$ cat config.mk
export PLATFORM = asap7
export DESIGN_NAME = opendap_ap_mux
export DESIGN_NICKNAME = d
export VERILOG_FILES = /design/src/rtl/opendap_ap_mux.sv
export SDC_FILE = /design/constraint.sdc
export NUM_CORES = 1
export LEC_CHECK = 0
export ABC_CLOCK_PERIOD_IN_PS = 300
export BUFFER_PORTS_ARGS = -buffer_cell BUFx2_ASAP7_75t_R
export CAP_MARGIN = 20
export CELL_PAD_IN_SITES_DETAIL_PLACEMENT = 1
export CELL_PAD_IN_SITES_GLOBAL_PLACEMENT = 2
export CORE_MARGIN = 1.5
export CORE_UTILIZATION = 28
export CORNER = BC
export DETAILED_ROUTE_END_ITERATION = 10
export GPL_ROUTABILITY_DRIVEN = 0
export PLACE_DENSITY = 0.95
export SLEW_MARGIN = 20
export SYNTH_ARGS = -nofsm -noshare
export SYNTH_HDL_FRONTEND = slang
export SYNTH_SLANG_ARGS = --single-unit
$ cat constraint.sdc
# times in ps, capacitances in fF
create_clock -name swclk_i -period 300 [get_ports swclk_i]
set_clock_uncertainty 5 [all_clocks]
set_input_delay 30 -clock swclk_i [delete_from_list [all_inputs] [get_ports swclk_i]]
set_output_delay 30 -clock swclk_i [all_outputs]
set_load 5 [all_outputs]
$ cat src/rtl/opendap_ap_mux.sv
`default_nettype none
// ============================================================================
// Module   : opendap_ap_mux
// Purpose  : Routes DP access-port transactions to one of N_APS downstream
//            APs selected by APSEL. At most one downstream access is in
//            flight. A nonexistent APSEL completes locally after one cycle.
//            The last read data is held on up_rdata_o until the next accept.
// Ports    : swclk_i, rst_ni    - clock, asynchronous active-low reset
//            up_*_i / up_*_o    - upstream (DP side) request and response
//            dn_*_o / dn_*_i    - downstream AP slots; slot i of dn_rdata_i
//                                 occupies bits [32i+31:32i]
// Revision : 1.0 - initial release
// ============================================================================
module opendap_ap_mux #(
  parameter int N_APS       = 2,    // number of downstream APs, 1..8
  parameter bit BAD_SEL_ERR = 1'b1  // error response on a nonexistent APSEL
) (
  input  logic                  swclk_i,
  input  logic                  rst_ni,
  // upstream (DP side)
  input  logic [7:0]            up_sel_i,
  input  logic [5:0]            up_addr_i,
  input  logic [31:0]           up_wdata_i,
  input  logic                  up_wen_i,
  input  logic                  up_ren_i,
  input  logic                  up_abort_i,
  output logic [31:0]           up_rdata_o,
  output logic                  up_rdy_o,
  output logic                  up_err_o,
  // downstream (AP side)
  output logic [5:0]            dn_addr_o,
  output logic [31:0]           dn_wdata_o,
  output logic [N_APS-1:0]      dn_wen_o,
  output logic [N_APS-1:0]      dn_ren_o,
  output logic [N_APS-1:0]      dn_abort_o,
  input  logic [32*N_APS-1:0]   dn_rdata_i,
  input  logic [N_APS-1:0]      dn_rdy_i,
  input  logic [N_APS-1:0]      dn_err_i
);

  typedef enum logic [1:0] {
    ST_IDLE   = 2'd0,
    ST_BUSY   = 2'd1,
    ST_BADSEL = 2'd2
  } state_e;

  state_e      state_q, state_d;
  logic [2:0]  idx_q, idx_d;
  logic [31:0] rdata_q, rdata_d;

  logic             w_sel_valid;
  logic [N_APS-1:0] w_sel_oh;   // one-hot decode of up_sel_i
  logic [N_APS-1:0] w_idx_oh;   // one-hot decode of the latched index
  logic             w_slot_rdy;
  logic             w_slot_err;
  logic [31:0]      w_slot_rdata;
  logic             w_accept;
  logic             w_complete;

  assign w_sel_valid = (up_sel_i < 8'(N_APS));

  // Slot selection is an AND-OR mux over decoded one-hots rather than an
  // indexed read, so X on any non-selected slot never reaches the outputs
  // and an out-of-range index can never be formed.
  always_comb begin
    w_sel_oh     = '0;
    w_idx_oh     = '0;
    w_slot_rdata = '0;
    for (int i = 0; i < N_APS; i++) begin
      w_sel_oh[i] = (up_sel_i == 8'(i));
      w_idx_oh[i] = (idx_q == 3'(i));
    end
    for (int i = 0; i < N_APS; i++) begin
      w_slot_rdata = w_slot_rdata | (dn_rdata_i[32*i +: 32] & {32{w_idx_oh[i]}});
    end
  end

  assign w_slot_rdy = |(dn_rdy_i & w_idx_oh);
  assign w_slot_err = |(dn_err_i & w_idx_oh);

  // Upstream response
  always_comb begin
    up_rdy_o   = 1'b1;
    up_err_o   = 1'b0;
    up_rdata_o = rdata_q;
    case (state_q)
      ST_BUSY: begin
        up_rdy_o   = w_slot_rdy;
        up_err_o   = w_slot_err && w_slot_rdy;
        up_rdata_o = w_slot_rdata;
      end
      ST_BADSEL: begin
        up_err_o   = BAD_SEL_ERR;
        up_rdata_o = '0;
      end
      default: ;
    endcase
  end

  // An abort cycle swallows any simultaneous strobe.
  assign w_accept   = (up_wen_i || up_ren_i) && up_rdy_o && !up_abort_i;
  assign w_complete = (state_q == ST_BUSY) && w_slot_rdy;

  // Downstream forwarding is combinational in the accept cycle.
  assign dn_addr_o  = up_addr_i;
  assign dn_wdata_o = up_wdata_i;
  assign dn_wen_o   = (w_accept && up_wen_i && w_sel_valid) ? w_sel_oh : '0;
  assign dn_ren_o   = (w_accept && up_ren_i && w_sel_valid) ? w_sel_oh : '0;
  assign dn_abort_o = {N_APS{up_abort_i}};

  // Next-state logic
  always_comb begin
    state_d = state_q;
    idx_d   = idx_q;
    rdata_d = rdata_q;
    if (up_abort_i) begin
      state_d = ST_IDLE;
    end else begin
      if (w_complete) begin
        rdata_d = w_slot_rdata;
      end else if (state_q == ST_BADSEL) begin
        rdata_d = '0;
      end
      if ((state_q == ST_BUSY) && !w_slot_rdy) begin
        state_d = ST_BUSY;
      end else if (w_accept) begin
        if (w_sel_valid) begin
          state_d = ST_BUSY;
          idx_d   = up_sel_i[2:0];
        end else begin
          state_d = ST_BADSEL;
        end
      end else begin
        state_d = ST_IDLE;
      end
    end
  end

  always_ff @(posedge swclk_i or negedge rst_ni) begin
    if (!rst_ni) begin
      state_q <= ST_IDLE;
      idx_q   <= 3'd0;
      rdata_q <= 32'd0;
    end else begin
      state_q <= state_d;
      idx_q   <= idx_d;
      rdata_q <= rdata_d;
    end
  end

endmodule
`default_nettype wire

$ cat asap7_excerpts/config.mk
# Excerpt of asap7/config.mk
# A value set with ?= is a default, which the design's own settings replace.
export DONT_USE_CELLS          = *x1p*_ASAP7* *xp*_ASAP7*
export DONT_USE_CELLS          += SDF* ICG*
export IO_PLACER_H             ?= M4
export IO_PLACER_V             ?= M5
export MIN_ROUTING_LAYER       ?= M2
export MIN_CLK_ROUTING_LAYER   ?= M4
export MAX_ROUTING_LAYER       ?= M7
$ cat asap7_excerpts/tech.lef
# Excerpt of asap7/lef/asap7_tech_1x_201209.lef
LAYER M2
  TYPE ROUTING ;
  DIRECTION HORIZONTAL ;
  WIDTH 0.018 ;
  PITCH 0.045 0.036 ;
END M2
LAYER M3
  TYPE ROUTING ;
  DIRECTION VERTICAL ;
  PITCH 0.036 ;
  WIDTH 0.018 ;
END M3
LAYER M4
  TYPE ROUTING ;
  DIRECTION HORIZONTAL ;
  PITCH 0.048 ;
  WIDTH 0.024 ;
END M4
LAYER M5
  TYPE ROUTING ;
  DIRECTION VERTICAL ;
  PITCH 0.048 ;
  WIDTH 0.024 ;
END M5
LAYER M6
  TYPE ROUTING ;
  DIRECTION HORIZONTAL ;
  PITCH 0.064 ;
  WIDTH 0.032 ;
END M6
LAYER M7
  TYPE ROUTING ;
  DIRECTION VERTICAL ;
  PITCH 0.064 ;
  WIDTH 0.032 ;
  TYPE ROUTING ;
  DIRECTION VERTICAL ;
END M7
# Excerpt of asap7/lef/asap7sc7p5t_28_R_1x_220121a.lef
SITE asap7sc7p5t
  CLASS CORE ;
  SIZE 0.054 BY 0.270 ;
END asap7sc7p5t
$ cat asap7_excerpts/setRC.tcl
# Excerpt of asap7/setRC.tcl
# kohm/um and fF/um, for estimates until the routed wires are extracted.
set_layer_rc -layer M2 -resistance 4.62311E-02 -capacitance 1.84542E-01
set_layer_rc -layer M3 -resistance 3.63251E-02 -capacitance 1.53955E-01
set_layer_rc -layer M4 -resistance 2.03083E-02 -capacitance 1.89434E-01
set_layer_rc -layer M5 -resistance 1.93005E-02 -capacitance 1.71593E-01
set_layer_rc -layer M6 -resistance 1.18619E-02 -capacitance 1.76146E-01
set_layer_rc -layer M7 -resistance 1.25311E-02 -capacitance 1.47030E-01
set_wire_rc -signal -resistance 3.23151E-02 -capacitance 1.73323E-01
set_wire_rc -clock -resistance 5.13971E-02 -capacitance 1.44549E-01
$ cat asap7_excerpts/cells.lib
/* Excerpt of the cell library that the flow read, with its values unchanged. Cells: for some kinds
   of gate, the type with the most instances after synthesis of the first run. Some cells of the
   worst setup path after synthesis of the first run are included. Delay tables are given for some
   arcs of that path, cut to the rows and columns near its slews and loads. Of an arc's conditions,
   only those that set its delay on the path are kept. All files have the units and conditions of
   the first. Other cells, attributes and tables are omitted. */
/* asap7/lib/NLDM/asap7sc7p5t_AO_RVT_FF_nldm_211120.lib.gz */
library (asap7sc7p5t_AO_RVT_FF_nldm_211120) {
  delay_model : table_lookup;
  capacitive_load_unit (1,ff);
  leakage_power_unit : "1pW";
  time_unit : "1ps";
  voltage_unit : "1V";
  nom_temperature : 0;
  nom_voltage : 0.77;
  operating_conditions (PVT_0P77V_0C) {
    process : 1;
    temperature : 0;
    voltage : 0.77;
  }
  lu_table_template (delay_template_7x7_x1) {
    variable_1 : input_net_transition;
    variable_2 : total_output_net_capacitance;
  }
  cell (AOI22x1_ASAP7_75t_R) {
    area : 0.1458;
    pin (Y) {
      direction : output;
      function : "(!A1 * !B1) + (!A1 * !B2) + (!A2 * !B1) + (!A2 * !B2)";
      max_capacitance : 46.08;
      timing () {
        related_pin : "A2";
        timing_sense : negative_unate;
        timing_type : combinational;
        when : "(A1 * !B1 * B2)";
        cell_rise (delay_template_7x7_x1) {
          index_1 ("20, 40");
          index_2 ("0.72, 1.44, 2.88");
          values ( \
            "12.3143, 14.6556, 18.6225", \
            "15.7947, 18.8215, 23.9511" \
          );
        }
      }
    }
    pin (A1) {
      direction : input;
      capacitance : 1.19891;
    }
    pin (A2) {
      direction : input;
      capacitance : 1.33496;
    }
    pin (B1) {
      direction : input;
      capacitance : 1.10319;
    }
    pin (B2) {
      direction : input;
      capacitance : 1.24856;
    }
  }
}
/* asap7/lib/NLDM/asap7sc7p5t_INVBUF_RVT_FF_nldm_220122.lib.gz */
library (asap7sc7p5t_INVBUF_RVT_FF_nldm_211120) {
  lu_table_template (delay_template_7x7_x1) {
    variable_1 : input_net_transition;
    variable_2 : total_output_net_capacitance;
  }
  cell (BUFx2_ASAP7_75t_R) {
    area : 0.0729;
    leakage_power () {
      value : 86.9786;
    }
    pin (Y) {
      direction : output;
      function : "A";
      max_capacitance : 92.16;
      timing () {
        related_pin : "A";
        timing_sense : positive_unate;
        timing_type : combinational;
        cell_fall (delay_template_7x7_x1) {
          index_1 ("20, 40, 80");
          index_2 ("11.52, 23.04");
          values ( \
            "31.066, 44.5322", \
            "36.1697, 49.6531", \
            "43.2757, 56.7233" \
          );
        }
      }
    }
    pin (A) {
      direction : input;
      capacitance : 0.577042;
    }
  }
}
/* asap7/lib/NLDM/asap7sc7p5t_OA_RVT_FF_nldm_211120.lib.gz */
library (asap7sc7p5t_OA_RVT_FF_nldm_211120) {
  lu_table_template (delay_template_7x7_x1) {
    variable_1 : input_net_transition;
    variable_2 : total_output_net_capacitance;
  }
  cell (OAI22x1_ASAP7_75t_R) {
    area : 0.1458;
    leakage_power () {
      value : 120.078;
    }
    pin (Y) {
      direction : output;
      function : "(!A1 * !A2) + (!B1 * !B2)";
      max_capacitance : 46.08;
      timing () {
        related_pin : "B1";
        timing_sense : negative_unate;
        timing_type : combinational;
        when : "(A1 * !A2 * !B2)";
        cell_fall (delay_template_7x7_x1) {
          index_1 ("20, 40, 80");
          index_2 ("2.88, 5.76");
          values ( \
            "14.8424, 20.7056", \
            "17.8559, 24.3908", \
            "21.9549, 29.8162" \
          );
        }
      }
    }
    pin (A1) {
      direction : input;
      capacitance : 1.19764;
    }
    pin (A2) {
      direction : input;
      capacitance : 1.33519;
    }
    pin (B1) {
      direction : input;
      capacitance : 1.10439;
    }
    pin (B2) {
      direction : input;
      capacitance : 1.24926;
    }
  }
}
/* asap7/lib/NLDM/asap7sc7p5t_SIMPLE_RVT_FF_nldm_211120.lib.gz */
library (asap7sc7p5t_SIMPLE_RVT_FF_nldm_250407) {
  lu_table_template (delay_template_7x7) {
    variable_1 : input_net_transition;
    variable_2 : total_output_net_capacitance;
  }
  cell (NAND2x1_ASAP7_75t_R) {
    area : 0.08748;
    pin (Y) {
      direction : output;
      function : "(!A) + (!B)";
      max_capacitance : 46.08;
      timing () {
        related_pin : "A";
        timing_sense : negative_unate;
        timing_type : combinational;
        cell_rise (delay_template_7x7) {
          index_1 ("20, 40");
          index_2 ("1.44, 2.88");
          values ( \
            "14.6909, 18.764", \
            "19.5726, 24.8797" \
          );
        }
      }
    }
    pin (A) {
      direction : input;
      capacitance : 1.07898;
    }
    pin (B) {
      direction : input;
      capacitance : 1.08055;
    }
  }
  cell (NOR2x1_ASAP7_75t_R) {
    area : 0.08748;
    pin (Y) {
      direction : output;
      function : "(!A * !B)";
      max_capacitance : 46.08;
      timing () {
        related_pin : "B";
        timing_sense : negative_unate;
        timing_type : combinational;
        cell_fall (delay_template_7x7) {
          index_1 ("20, 40");
          index_2 ("2.88, 5.76");
          values ( \
            "15.6103, 22.5113", \
            "20.0074, 28.5541" \
          );
        }
      }
    }
    pin (A) {
      direction : input;
      capacitance : 1.08944;
    }
    pin (B) {
      direction : input;
      capacitance : 1.10419;
    }
  }
}
/* asap7/lib/NLDM/asap7sc7p5t_SEQ_RVT_FF_nldm_220123.lib */
library (asap7sc7p5t_SEQ_RVT_FF_nldm_220123) {
  lu_table_template (delay_template_7x7) {
    variable_1 : input_net_transition;
    variable_2 : total_output_net_capacitance;
  }
  cell (DFFASRHQNx1_ASAP7_75t_R) {
    area : 0.37908;
    leakage_power () {
      value : 190.671;
    }
    pin (QN) {
      direction : output;
      function : "IQN";
      max_capacitance : 46.08;
      timing () {
        related_pin : "CLK";
        timing_sense : non_unate;
        timing_type : rising_edge;
        cell_fall (delay_template_7x7) {
          index_1 ("5, 10");
          index_2 ("1.44, 2.88");
          values ( \
            "40.4407, 46.7566", \
            "41.9779, 48.2945" \
          );
        }
      }
    }
    pin (CLK) {
      direction : input;
      capacitance : 0.503152;
    }
    pin (D) {
      direction : input;
      capacitance : 0.623429;
    }
    pin (RESETN) {
      direction : input;
      capacitance : 0.802909;
    }
    pin (SETN) {
      direction : input;
      capacitance : 1.16446;
    }
    ff (IQN,IQNN) {
      clear : "!SETN";
      clocked_on : "CLK";
      next_state : "!D";
      preset : "!RESETN";
    }
  }
}
# ---- Word-level counts from Yosys, hierarchy flattened
# Index checks and enable logic that the tools add are counted.
# Widths: inputs -> output; s select.
dict set report totals {
  register_bits 37
  latch_bits 0
  ramBits 0
  rom_bits 0
  inputBits 119
  word_cells 45
  memories 0
}
dict set report op_classes {
  n_addsub 0
  multipliers 0
  div_mod_pow 0
  order_cmp 1
  n_eq_ne 4
  n_shift 0
  n_mux 11
  bitwise 7
  n_reduce_logical 19
}
# op count
set op_table {}
lappend op_table {{$and 32x32->32} 2}
lappend op_table {{$mux 32} 2}
lappend op_table {{$pmux 32 s2} 1}
lappend op_table {{$or 32x32->32} 1}
lappend op_table {{$mux 2} 6}
lappend op_table {{$logic_and 1x1->1} 9}
lappend op_table {{$eq 8x1->1 const B} 1}
lappend op_table {{$logic_not 8->1} 1}
lappend op_table {{$lt 8x2->1 const B} 1}
lappend op_table {{$and 2x2->2} 2}
lappend op_table {{$reduce_and 4->1} 1}
lappend op_table {{$reduce_or 2->1} 2}
lappend op_table {{$eq 3x1->1 const B} 1}
lappend op_table {{$logic_not 3->1} 1}
lappend op_table {{$eq 2x1->1 const B} 1}
lappend op_table {{$eq 2x2->1 const B} 1}
lappend op_table {{$logic_not 1->1} 2}
lappend op_table {{$not 1->1} 2}
lappend op_table {{$pmux 1 s2} 1}
lappend op_table {{$reduce_and 2->1} 1}
lappend op_table {{$reduce_bool 2->1} 1}
lappend op_table {{$logic_or 1x1->1} 1}
lappend op_table {{$mux 1} 1}

# ---- Logic depth before layout (Yosys ltp)
# Gate-level depths: netlist of the first run.
dict set report depth {
  depth_word 9
  depth_mapped 7
  mapped_depth_nobuf 5
}

# ---- Least setup slack after synthesis of the first run
# OpenSTA, ideal clock, no wires.
dict set report synth_timing {
  path_type {register to output}
  from {reg idx_q[1]}
  to {out up_rdata_o[0]}
  arrival_time_ps 166.1
  t_required_ps 265.0
  path_slack_ps 98.9
  stages_incl_launch_ff 6
  n_path_buf 1
  cell_sequence {DFFASRHQNx1 -> NAND2x1 -> NOR2x1 -> BUFx2 -> AOI22x1 -> OAI22x1}
}
dict set report synth_between {
  elab_chain_cells 4
  word_cells_on_any_way 6
  cone_classes {1 x eq/ne; 1 x mux; 3 x bitwise; 1 x reduce/logical}
}
# element line_no
set synth_rtl {}
lappend synth_rtl {{start, declared} 48} ;# logic [2:0] idx_q, idx_d;
lappend synth_rtl {{start signal, assigned} 146} ;# idx_q <= idx_d;
lappend synth_rtl {{$eq 3x1->1 or $logic_not 3->1 (tied branches)} 71} ;# w_idx_oh[i] = (idx_q == 3'(i));
lappend synth_rtl {{$and 32x32->32} 74} ;# w_slot_rdata = w_slot_rdata | (dn_rdata_i[32*i +: 32] & {32{w_idx_oh[i]}});
lappend synth_rtl {{$or 32x32->32 *} 74}
lappend synth_rtl {{$pmux 32 s2 *} 86} ;# case (state_q)
lappend synth_rtl {{end, declared} 27} ;# output logic [31:0] up_rdata_o,
# Every way passes the cells marked *; elsewhere a longest branch is shown, timed or not.

# ---- Worst setup path in the final report of the first run
dict set report layout_timing {
  from {reg state_q[0]}
  to {out up_rdata_o[19]}
}
dict set report layout_between {
  elab_chain_cells 2
  word_cells_on_any_way 3
  cone_classes {2 x eq/ne; 1 x mux}
}
# element line_no
set layout_rtl {}
lappend layout_rtl {{start, declared} 47} ;# state_e state_q, state_d;
lappend layout_rtl {{start signal, assigned} 145} ;# state_q <= state_d;
lappend layout_rtl {{$eq 2x2->1 or $eq 2x1->1 (tied branches)} 86}
lappend layout_rtl {{$pmux 32 s2 *} 86}
# Marked as above.

# ---- Use of the excerpt's cells after synthesis of the first run
# lib_cell count total_area_um2
set synth_cell_usage {}
lappend synth_cell_usage {OAI22x1 64 9.331}
lappend synth_cell_usage {BUFx2 53 3.864}
lappend synth_cell_usage {DFFASRHQNx1 37 14.026}
lappend synth_cell_usage {AOI22x1 33 4.811}
lappend synth_cell_usage {NOR2x1 5 0.437}
lappend synth_cell_usage {NAND2x1 4 0.350}
lappend synth_cell_usage {{other types (15)} 34 3.747}
lappend synth_cell_usage {total 230 36.567}

# ---- Cell delays on the worst setup path before layout of the first run
# OpenSTA, ideal clock, no wires.
dict set report synth_path_start {
  path_type {register to output}
  launch_clk_at_ps 0.0
}
# lib_cell pins edge_in_out in_slew_ps load_cap_fF arc_delay_ps out_arrival_ps
set synth_path_arcs {}
lappend synth_path_arcs {DFFASRHQNx1 {CLK to QN} {rise to fall} 0.0 2.79 44.8 44.8}
lappend synth_path_arcs {NAND2x1 {A to Y} {fall to rise} 26.4 2.37 19.1 63.9}
lappend synth_path_arcs {NOR2x1 {B to Y} {rise to fall} 23.0 5.73 23.3 87.3}
lappend synth_path_arcs {BUFx2 {A to Y} {fall to fall} 36.6 13.35 37.4 124.7}
lappend synth_path_arcs {AOI22x1 {A2 to Y} {fall to rise} 36.1 2.35 21.1 145.8}
lappend synth_path_arcs {OAI22x1 {B1 to Y} {rise to fall} 26.2 5.00 20.2 166.1}
dict set report synth_capture {
  arrival_time_ps 166.1
  t_required_ps 265.0
  path_slack_ps 98.9
}

==> run summary, run 1 <==
==================================================================================================
Number of vias in the routed layout                                                           3150
Leakage power figure                                                                       26.4 nW
Clock transition time at the flip-flop clock pins of the worst setup and hold paths          17 ps
Synthesized netlist cell count                                                                 230
Routed length per placed instance                                                          2.19 um
DRT Pass-1 Iters                                                                                 3
TritonCTS clock tree                                                                         built
Area share of the largest cell type after synthesis                                          38.4%
HPWL after detailed placement                                                               789 um
Critical Path Source Type                                                                     flop
Shortest clock period the worst path allows after layout                                    271 ps
Max Fanout on Critical Path                                                                     19
Seq/Total Area, Yosys                                                                        38.4%
Worst Tran Pin Value                                                                        159 ps
Via count of the first global-routing pass                                                    3122
Horizontal die dimension                                                                   14.4 um
Commonest cells in the netlist                                                        64 x OAI22x1_ASAP7_75t_R, 53 x BUFx2_ASAP7_75t_R, 37 x DFFASRHQNx1_ASAP7_75t_R
Cell Pwr Density                                                                      6220 nW/um^2
M4 Wirelength                                                                               152 um
Min-Delay Path Class                                                                  input pin to flop
Clock tree root driver cell                                                           BUFx4_ASAP7_75t_R
CTS H-tree lvls                                                                                  2
NumNets Final                                                                                  524
Share of final-layout standard cells stronger than drive strength 1                          51.7%
Via density                                                                                   6.48
Top cell type by total area after synthesis                                           DFFASRHQNx1_ASAP7_75t_R
Number of hold-slack violations in the final timing report                                       0
Pin count of the biggest net entering global routing                                            38
Top FF cell, synth                                                                    DFFASRHQNx1_ASAP7_75t_R
Drc violations                                                                                   0
Count of fill cells added during filler insertion                                              788
Buffer depth of the longest clock path                                                           2
Initial Utilization                                                                          29.0%
Count of state elements after synthesis                                                         37
Arrival time worst endpoint                                                                 236 ps
Signed area change from the synthesized netlist to the final layout                          37.2%
Dominant delay contributor by cell family on the critical path                        buffers and inverters
Iteration-0 DRC count of the detailed router                                                    61
Cells resized by post-CTS repair                                                                 0
Row count                                                                                       41
Worst voltage drop across the vdd grid                                                     2.20 mV
Post CTS Setup Buffer Count                                                                      0
Max-capacitance violation count                                                                  0
Area taken by flip-flops and latches                                                     14.0 um^2
Required time of the worst setup path                                                       265 ps
Ant diodes                                                                                       0
Number of port buffers                                                                         120
Die footprint                                                                             208 um^2
Setup repair after global routing missed its margin                                             no
Sinks on Clock Net                                                                              37
Combined area of all synthesized cells                                                   36.6 um^2
Status                                                                                finished, final reports clean
Async set-reset flop share out of synthesis                                                   100%
Worst max-slew margin expressed relative to the limit                                        50.2%
Top post-synthesis cells by area                                                      DFFASRHQNx1_ASAP7_75t_R 38%, OAI22x1_ASAP7_75t_R 26%, AOI22x1_ASAP7_75t_R 13%
CTS buffer count                                                                                 5
Kind of end point of the critical path                                                 output port
Series of cell instances along the critical path                                      INVx2, NAND2x2, NAND2x1, BUFx3, OAI22x1, BUFx2
Kind of critical path                                                                 flop to output port
Y dimension of the die                                                                     14.4 um
Total buffers and inverters traversed by the critical path                                       3
Warnings from Yosys                                                                              1
Skew-Pair Late Insertion Delay                                                               41 ps
First-pass GRT wire length                                                                 1670 um
Multi-input logic area                                                                   17.0 um^2
Most used standard cell by instance count after synthesis                             OAI22x1_ASAP7_75t_R
Tightest hold margin                                                                      0.839 ps
Total routed wire length on the M2 layer                                                    378 um
Total core area                                                                           126 um^2
Total routing usage reported by global routing                                               6.18%
Library cell contributing the largest single delay on the critical path               DFFASRHQNx1_ASAP7_75t_R
M3 WL post-DR                                                                               459 um
Fin Setup TNS                                                                                 0 ps
Largest incremental delay on the critical path                                               44 ps
DRT antenna net count                                                                            0
Post-synthesis area per instance                                                        0.159 um^2
Wire length reported by the detailed router                                                1060 um
Fin crit share                                                                               90.2%
Achievable frequency                                                                      3.70 GHz
Distinct cell type count of the synthesized netlist                                             21
Setup-failing EPs final                                                                          0
Global route total overflow                                                                      0
Final number of max-transition violations                                                        0
IO Pins                                                                                        197
==================================================================================================
[final cells by class]
type	instances	share of cell area, %
clock buffer	6	1.48
inverter	5	0.465
multi-input combinational	127	33.9
sequential	37	28.0
tap	82	4.77
tie	37	3.23
timing repair buffer	192	28.2
[per-layer routing]
| layer | share of wire, % | global-route usage (%) | vias to the layer above |
|---|---|---|---|
| M7 | 0 | 0 | - |
| M6 | 0.19 | 0.206 | 0 |
| M5 | 6.6 | 2.45 | 14 |
| M4 | 14 | 3.79 | 106 |
| M3 | 43 | 11.2 | 236 |
| M2 | 36 | 13.0 | 1647 |
| M1 | - | - | 1147 |
[sequential cells by signal, summed over array words and instances (netlist names)]
name and flops:
idx_q 3, rdata_q 32, state_q 2
[worst register-to-register path: stages, from the launching register on]
cell	delay [ps]
DFFASRHQNx1_ASAP7_75t_R	44
INVx2_ASAP7_75t_R	12
NAND2x2_ASAP7_75t_R	27
OR3x1_ASAP7_75t_R	37
OR2x2_ASAP7_75t_R	54
OAI22x1_ASAP7_75t_R	54
[worst paths after layout]
check,start,endpoint,slack (ps),cells past startpoint
max in group asynchronous,rst_ni,rdata_q[17],260,1
worst max-delay path,state_q[0],up_rdata_o[19],29,6
worst min-delay path,dn_rdata_i[17],rdata_q[17],0.8,3
worst min register to register,rdata_q[26],rdata_q[26],35,1
min in group asynchronous,rst_ni,rdata_q[5],3,1
worst max register to register,state_q[0],rdata_q[17],50,5
[layout by cell type (no fill, tap or decap), types with 2 or more instances in the layout]
cell type / count
AND3x1_ASAP7_75t_R: 5
OAI22x1_ASAP7_75t_R: 64
NOR2x1_ASAP7_75t_R: 5
BUFx4_ASAP7_75t_R: 5
NAND2x1_ASAP7_75t_R: 4
BUFx3_ASAP7_75t_R: 9
OA21x2_ASAP7_75t_R: 5
DFFASRHQNx1_ASAP7_75t_R: 37
OR3x1_ASAP7_75t_R: 2
INVx1_ASAP7_75t_R: 4
AOI22x1_ASAP7_75t_R: 33
BUFx2_ASAP7_75t_R: 183
OR2x2_ASAP7_75t_R: 2
TIEHIx1_ASAP7_75t_R: 37
AOI21x1_ASAP7_75t_R: 2
[power breakdown]
group / total [mW] / switching [mW] / internal, mW
clock: 0.122 / 0.0596 / 0.0625
sequential: 0.111 / 0.00242 / 0.108
combinational: 0.0792 / 0.0444 / 0.0348
[timing repair]
action                                 CTS  global route
endpoints found under the hold margin   32             0
setup endpoints to repair                0             0
hold buffers                            63             0
[kinds of logic after synthesis]
kind of cell / synth area share [%]
AO/OA/AOI/OAI: 41.3
buffers and inverters: 15.0
AND/OR/NAND/NOR: 5.22
other: 0.120
flip-flops: 38.4
[metrics by stage]
step	power (mW)	utilization, %	instance area, um^2	setup slack [ps]	cells
after floorplan	0.174	-	38.1	98.9	266
after global placement	0.180	35.5	44.8	69.1	417
after detailed placement	0.181	35.5	44.8	63.7	417
after CTS	0.315	39.8	50.2	27.4	486
after global routing	0.323	39.8	50.2	20.3	486
final	0.312	39.8	50.2	29.4	486
No activity file was read; power rests on OpenSTA's default activity.
==> inputs of run 2 (changes only) <==
--- a/config.mk
+++ b/config.mk
@@ -15,2 +15,3 @@
 export CORNER = BC
+export CTS_BUF_LIST = BUFx16f_ASAP7_75t_R
 export DETAILED_ROUTE_END_ITERATION = 10
==> constraint.sdc (replaced) <==
# times in ps, capacitances in fF
create_clock -name swclk_i -period 300 [get_ports swclk_i]
set_clock_uncertainty 5 [all_clocks]
set_input_delay 60 -clock swclk_i [delete_from_list [all_inputs] [get_ports swclk_i]]
set_output_delay 60 -clock swclk_i [all_outputs]
set_load 5 [all_outputs]
==> run 2 against run 1 <==
  * Via count is 8.4% lower
  * Global-route usage is 0.46 points lower
  * Core utilization is 2.5 points lower
  * Critical endpoint unchanged
  * Sequential cell count stayed put
  * First-iteration DRC count is 30% lower
  * Combinational power is 15% lower
  * Largest power group unchanged
  * Maximum frequency is 4.6% lower
  * Highest routed layer unchanged
==> run summary, run 2 (same netlist as run 1, synthesis figures left out) <==
==================================================================================================
Most heavily used metal layer in global routing                                                 M2
Worst Tran Pin Value                                                                        126 ps   -33.9 ps
Status                                                                                finished, final reports clean
Iteration-0 DRC count of the detailed router                                                    43   -30%
Number of vias in the routed layout                                                           2884   -8.4%
Kind of critical path                                                                 flop to output port
Net switching fraction of the power                                                          28.9%   -5.2 points
DRT Pass-1 Iters                                                                                 4   +1
Pin count of the biggest net entering global routing                                            38   unchanged
Skew-Pair Late Insertion Delay                                                               32 ps   -9 ps
TritonCTS clock tree                                                                         built
Finished Cell Area                                                                       47.0 um^2   -6.3%
Number of port buffers                                                                         120   unchanged
Most common cell after layout, fill and taps aside                                    BUFx2_ASAP7_75t_R
First-pass GRT wire length                                                                 1550 um   -6.8%
M4 Track Usage GR                                                                            3.61%   -0.19 points
Fin Setup TNS                                                                                 0 ps   unchanged
Arrival time worst endpoint                                                                 219 ps   -17 ps
R2R cell count                                                                                   7   +2
Placement Setup Slack                                                                      45.5 ps   -18.2 ps
Routed length per placed instance                                                          2.35 um   +7.3%
Cells resized by post-CTS repair                                                                 0   unchanged
M3 Track Usage GR                                                                            10.2%   -0.95 points
Min-Delay Path Class                                                                  flop to flop
Initial Utilization                                                                          29.0%   unchanged
Leakage power figure                                                                       23.7 nW   -10%
CTS H-tree lvls                                                                                  2   unchanged
Buffer depth of the longest clock path                                                           2   unchanged
Worst voltage drop across the vdd grid                                                     3.07 mV   +40%
Required time of the worst setup path                                                       235 ps   -30 ps
Total routing usage reported by global routing                                               5.72%   -0.46 points
Max-capacitance violation count                                                                  0   unchanged
Proportion of power drawn by combinational gates                                             16.7%   -8.7 points
Crit path launch                                                                          idx_q[1]
Cell internal power dissipation                                                             288 uW   +40%
Share of final-layout standard cells stronger than drive strength 1                          43.6%   -8.1 points
Worst Hold Depth                                                                                 1   -2
Signed area change from the synthesized netlist to the final layout                          28.5%
Worst max-slew margin expressed relative to the limit                                        60.8%   +11 points
Sink of the worst hold path                                                            rdata_q[24]
Most used cells in the layout excluding fill and tap cells                            120 x BUFx2_ASAP7_75t_R, 64 x OAI22x1_ASAP7_75t_R, 37 x DFFASRHQNx1_ASAP7_75t_R, 37 x TIEHIx1_ASAP7_75t_R, 33 x AOI22x1_ASAP7_75t_R
CTS buffer count                                                                                 5   unchanged
Number of hold buffers added after CTS                                                           0   -100%
IO Pins                                                                                        197   unchanged
Slack of the worst reg-to-reg path                                                           60 ps   +10 ps
Power after layout                                                                          405 uW   +30%
Die footprint                                                                             208 um^2   unchanged
Post-placement cell area                                                                 45.3 um^2   +0.98%
Setup-failing EPs final                                                                          0   unchanged
Critical Path Source Type                                                                     flop
Post-route worst setup slack                                                               16.5 ps   -12.9 ps
NumNets Final                                                                                  464   -11%
Setup repair after global routing missed its margin                                             no
Clock transition time at the flip-flop clock pins of the worst setup and hold paths           9 ps   -8 ps
Drc violations                                                                                   0   unchanged
Worst r2r src                                                                           state_q[0]
HPWL after detailed placement                                                               790 um   +0.19%
Register share of total power                                                                27.7%   -7.8 points
Global route total overflow                                                                      0   unchanged
Wire length reported by the detailed router                                                1000 um   -5.9%
Via count of the first global-routing pass                                                    2860   -8.4%
Cell Pwr Density                                                                      8620 nW/um^2   +39%
Via density                                                                                   6.77   +4.5%
Sinks on Clock Net                                                                              37   unchanged
Achievable frequency                                                                      3.53 GHz   -4.6%
Total core area                                                                           126 um^2   unchanged
DRT antenna net count                                                                            0   unchanged
Fin crit share                                                                               94.5%   +4.3 points
Shortest clock period the worst path allows after layout                                    284 ps   +12.9 ps
Largest regs                                                                          rdata_q x32, idx_q x3, state_q x2
Post CTS Setup Buffer Count                                                                      0   unchanged
Ant diodes                                                                                       0   unchanged
Final number of max-transition violations                                                        0   unchanged
Worst min-delay path startpoint                                                        rdata_q[24]
Row count                                                                                       41   unchanged
Clock network fraction of design power                                                       55.6%   +17 points
M2 Track Usage GR                                                                            11.7%   -1.3 points
Number of hold-slack violations in the final timing report                                       0   unchanged
Count of fill cells added during filler insertion                                              742   -5.8%
Sw power                                                                                    117 uW   +9.8%
Clock tree root driver cell                                                           BUFx16f_ASAP7_75t_R
Horizontal die dimension                                                                   14.4 um   unchanged
Kind of end point of the critical path                                                 output port
Worst flop-to-flop path endpoint                                                        rdata_q[7]
Y dimension of the die                                                                     14.4 um   unchanged
Max Fanout on Critical Path                                                                     12   -7
Flip-flop count of the largest register, all copies and words added                             32   unchanged
Register with the most flip-flops                                                          rdata_q
==================================================================================================
[run 2: through the flow]
step                      cells  utilization (%)  hold slack, ps
final                       426             37.3            35.7
after floorplan             266                -            34.2
after detailed placement    420             35.9            35.4
after CTS                   426             37.2            35.7
after global placement      420             35.9            35.1
after global routing        426             37.3            36.4
[run 2: layout make-up]
class	count	area (um^2)	area share, %
Inverter	5	0.233	0.496
Timing Repair Buffer	132	9.97	21.2
Tap cell	82	2.39	5.09
Clock inverter	1	0.0583	0.124
Tie cell	37	1.62	3.44
Clock buffer	5	1.60	3.41
Sequential cell	37	14.0	29.8
Multi-Input combinational cell	127	17.1	36.4
[run 2: metal layers]
layer	wire length [um]	share of wire [%]
M2	366	37
M5	73	7.3
M7	0	0
M3	427	43
M6	2	0.20
M4	131	13
[run 2: worst max path at each step]
stage                     endpoint  slack, ps  cells after the start
floorplan            up_rdata_o[0]         69                      5
detailed placement     dn_wen_o[0]         45                      7
global placement       dn_ren_o[1]         48                      7
global route         up_rdata_o[0]          7                      6
CTS                  up_rdata_o[0]         10                      6
finish              up_rdata_o[19]         16                      6
[run 2: power groups by stage]
stage               clock [mW]  sequential [mW]  combinational, mW
global placement             0            0.114             0.0672
CTS                      0.229            0.112             0.0679
global route             0.235            0.112             0.0711
finish                   0.225            0.112             0.0675
floorplan                    0            0.114             0.0608
detailed placement           0            0.114             0.0678
[run 2: worst max-delay path, stage by stage, from the launching register on]
cell and delay [ps]:
DFFASRHQNx1_ASAP7_75t_R 49, NAND2x1_ASAP7_75t_R 24, NOR2x2_ASAP7_75t_R 23, BUFx6f_ASAP7_75t_R 24, AOI22x1_ASAP7_75t_R 22, OAI22x1_ASAP7_75t_R 11, BUFx2_ASAP7_75t_R 23
==> inputs of run 3 (changes only) <==
- CORE_ASPECT_RATIO: not set -> 1.25
- GPL_ROUTABILITY_DRIVEN: 0 -> 1
==> run 3 against run 2 <==
  * Count of clock-buffer cells in the layout unchanged
  * Register-to-register slack improved by 36 ps
  * Non-clock buffer count decreased by 1
  * Clock power increased by 4%
  * Worst setup slack got worse by 0.89 ps
  * Sequential cell count unchanged
  * Core utilization decreased by 0.069 points
  * Worst hold slack got worse by 0.28 ps
  * First-iteration DRC count increased by 44%
  * Power increased by 1.8%
  * Critical path depth unchanged
==> run summary, run 3 (same netlist as run 1, synthesis figures left out) <==
==================================================================================================
TritonCTS clock tree                                                                         built
Via count of the first global-routing pass                                                    2925   +2.3%
Share of final-layout standard cells stronger than drive strength 1                          43.5%   -0.13 points
Most used cells in the layout excluding fill and tap cells                            120 x BUFx2_ASAP7_75t_R, 64 x OAI22x1_ASAP7_75t_R, 37 x DFFASRHQNx1_ASAP7_75t_R, 37 x TIEHIx1_ASAP7_75t_R, 33 x AOI22x1_ASAP7_75t_R
Y dimension of the die                                                                     15.8 um   +9.4%
CTS H-tree lvls                                                                                  2   unchanged
Setup repair after global routing missed its margin                                             no
HPWL after detailed placement                                                               769 um   -2.7%
Final number of max-transition violations                                                        0   unchanged
First-pass GRT wire length                                                                 1510 um   -2.8%
DRT antenna net count                                                                            0   unchanged
Worst min-delay path startpoint                                                        rdata_q[22]
Pin count of the biggest net entering global routing                                            38   unchanged
Total core area                                                                           127 um^2   +0.50%
Number of hold buffers added after CTS                                                           0   unchanged
Register share of total power                                                                27.2%   -0.5 points
IO Pins                                                                                        197   unchanged
Worst r2r src                                                                             idx_q[0]
Series of cell instances along the critical path                                      NAND2x1, NOR2x1, BUFx3, AOI22x1, OAI22x1, BUFx2
Critical Path Source Type                                                                     flop
Largest regs                                                                          rdata_q x32, idx_q x3, state_q x2
DRT Pass-1 Iters                                                                                 3   -1
Power after layout                                                                          413 uW   +1.8%
Signed area change from the synthesized netlist to the final layout                          28.9%
Crit path launch                                                                          idx_q[1]
Worst Hold Depth                                                                                 1   unchanged
Slack of the worst reg-to-reg path                                                           97 ps   +36 ps
Kind of end point of the critical path                                                 output port
Required time of the worst setup path                                                       235 ps   about the same
Worst Tran Pin Value                                                                        120 ps   -5.30 ps
Clock network fraction of design power                                                       56.7%   +1.1 points
Max-capacitance violation count                                                                  0   unchanged
Die footprint                                                                             209 um^2   +0.21%
Sink of the worst hold path                                                            rdata_q[22]
Clock tree root driver cell                                                           BUFx16f_ASAP7_75t_R
Number of hold-slack violations in the final timing report                                       0   unchanged
Cell internal power dissipation                                                             290 uW   +0.52%
Finished Cell Area                                                                       47.1 um^2   +0.31%
Horizontal die dimension                                                                   13.2 um   -8.4%
Kind of critical path                                                                 flop to output port
Fin crit share                                                                               94.8%   +0.30 points
Sinks on Clock Net                                                                              37   unchanged
Post CTS Setup Buffer Count                                                                      0   unchanged
Fin Setup TNS                                                                                 0 ps   unchanged
Drc violations                                                                                   0   unchanged
Via density                                                                                   6.48   -4.2%
Count of fill cells added during filler insertion                                              750   +1.1%
Arrival time worst endpoint                                                                 219 ps   about the same
Buffer depth of the longest clock path                                                           2   unchanged
Worst voltage drop across the vdd grid                                                     3.07 mV   +0.11%
Register with the most flip-flops                                                          rdata_q
Proportion of power drawn by combinational gates                                             16.1%   -0.6 points
Global route total overflow                                                                      0   unchanged
Skew-Pair Late Insertion Delay                                                               32 ps   about the same
# placed instances                                                                             429   +2.1%
Worst flop-to-flop path endpoint                                                       rdata_q[19]
Cells resized by post-CTS repair                                                                 0   unchanged
Number of vias in the routed layout                                                           2833   -1.8%
Post-Layout Cell Count                                                                         437   +2.6%
Leakage power figure                                                                       23.4 nW   -1.2%
Min-Delay Path Class                                                                  flop to flop
Row count                                                                                       46   +12%
Ant diodes                                                                                       0   unchanged
Flip-flop count of the largest register, all copies and words added                             32   unchanged
Status                                                                                finished, final reports clean
Setup-failing EPs final                                                                          0   unchanged
Total routing usage reported by global routing                                               5.53%   -0.19 points
Largest incremental delay on the critical path                                               48 ps   about the same
NumNets Final                                                                                  463   -0.22%
Shortest clock period the worst path allows after layout                                    284 ps   +0.893 ps
Routed length per placed instance                                                          2.21 um   -5.9%
R2R cell count                                                                                   5   -2
Achievable frequency                                                                      3.52 GHz   -0.31%
Wire length reported by the detailed router                                                 965 um   -3.5%
GP Congestion                                                                                0.532
Number of port buffers                                                                         120   unchanged
Worst max-slew margin expressed relative to the limit                                        62.4%   +1.7 points
Initial Utilization                                                                          28.8%   -0.14 points
Post-placement cell area                                                                 45.4 um^2   +0.19%
Sw power                                                                                    123 uW   +5.1%
Cell Pwr Density                                                                      8760 nW/um^2   +1.5%
Library cell contributing the largest single delay on the critical path               DFFASRHQNx1_ASAP7_75t_R
Max Fanout on Critical Path                                                                     17   +5
Net switching fraction of the power                                                          29.8%   +0.92 points
Clock transition time at the flip-flop clock pins of the worst setup and hold paths           9 ps   about the same
Iteration-0 DRC count of the detailed router                                                    62   +44%
CTS buffer count                                                                                 5   unchanged
Most common cell after layout, fill and taps aside                                    BUFx2_ASAP7_75t_R
==================================================================================================
run 3: cell types whose count changed in the layout (fill, tap and decap cells not counted):
cell and change:
BUFx6f_ASAP7_75t_R -2, INVx2_ASAP7_75t_R +2, BUFx3_ASAP7_75t_R +1, NOR2x1_ASAP7_75t_R +1, NOR2x2_ASAP7_75t_R -1
run 3: worst max-delay path, delay by kind of cell, from the launching register on:
kind	cells	cell delay, ps
buf+inv	2	52
flops	1	48
compound gates	2	40
simple gates	2	33
run 3: through the flow:
| stage | setup WS [ps] | hold WS [ps] | util [%] |
|---|---|---|---|
| 2_1_floorplan | 68.9 | 34.2 | - |
| 3_5_place_dp | 47.3 | 35.5 | 35.8 |
| 3_3_place_gp | 49.7 | 35.1 | 35.8 |
| 4_1_cts | 18.4 | 35.7 | 37.2 |
| 6_report | 15.6 | 35.4 | 37.2 |
| 5_1_grt | 7.06 | 36.7 | 37.2 |
run 3: cell type report:
class,count,area (um^2),area share [%]
Tie cell,37,1.62,3.43
Inverter,5,0.233,0.495
Sequential cell,37,14.0,29.8
Clock inverter,3,0.175,0.371
Multi-Input combinational cell,127,17.0,36.1
Timing Repair Buffer,131,9.77,20.7
Clock buffer,5,1.60,3.40
Tap cell,92,2.68,5.69
run 3: power groups by stage:
stage,clock network [mW],registers (mW),logic [mW]
after detailed placement,0,0.114,0.0669
after floorplan,0,0.114,0.0608
after CTS,0.238,0.112,0.0671
after global placement,0,0.114,0.0663
after global routing,0.243,0.112,0.0700
final,0.234,0.112,0.0665
run 3: worst max path at each step:
| stage | to | slack, ps | cells past startpoint |
|---|---|---|---|
| floorplan | up_rdata_o[0] | 69 | 5 |
| global placement | dn_wen_o[1] | 50 | 7 |
| detailed placement | dn_ren_o[0] | 47 | 7 |
| CTS | up_rdata_o[18] | 18 | 6 |
| global route | up_rdata_o[18] | 7 | 6 |
| finish | up_rdata_o[18] | 16 | 6 |
run 3: per-layer routing:
layer | GRT usage (%) | routed length (um)
M4 | 3.02 | 97
M7 | 0 | 0
M5 | 2.48 | 80
M2 | 10.3 | 332
M3 | 11.1 | 453
M6 | 0.149 | 1
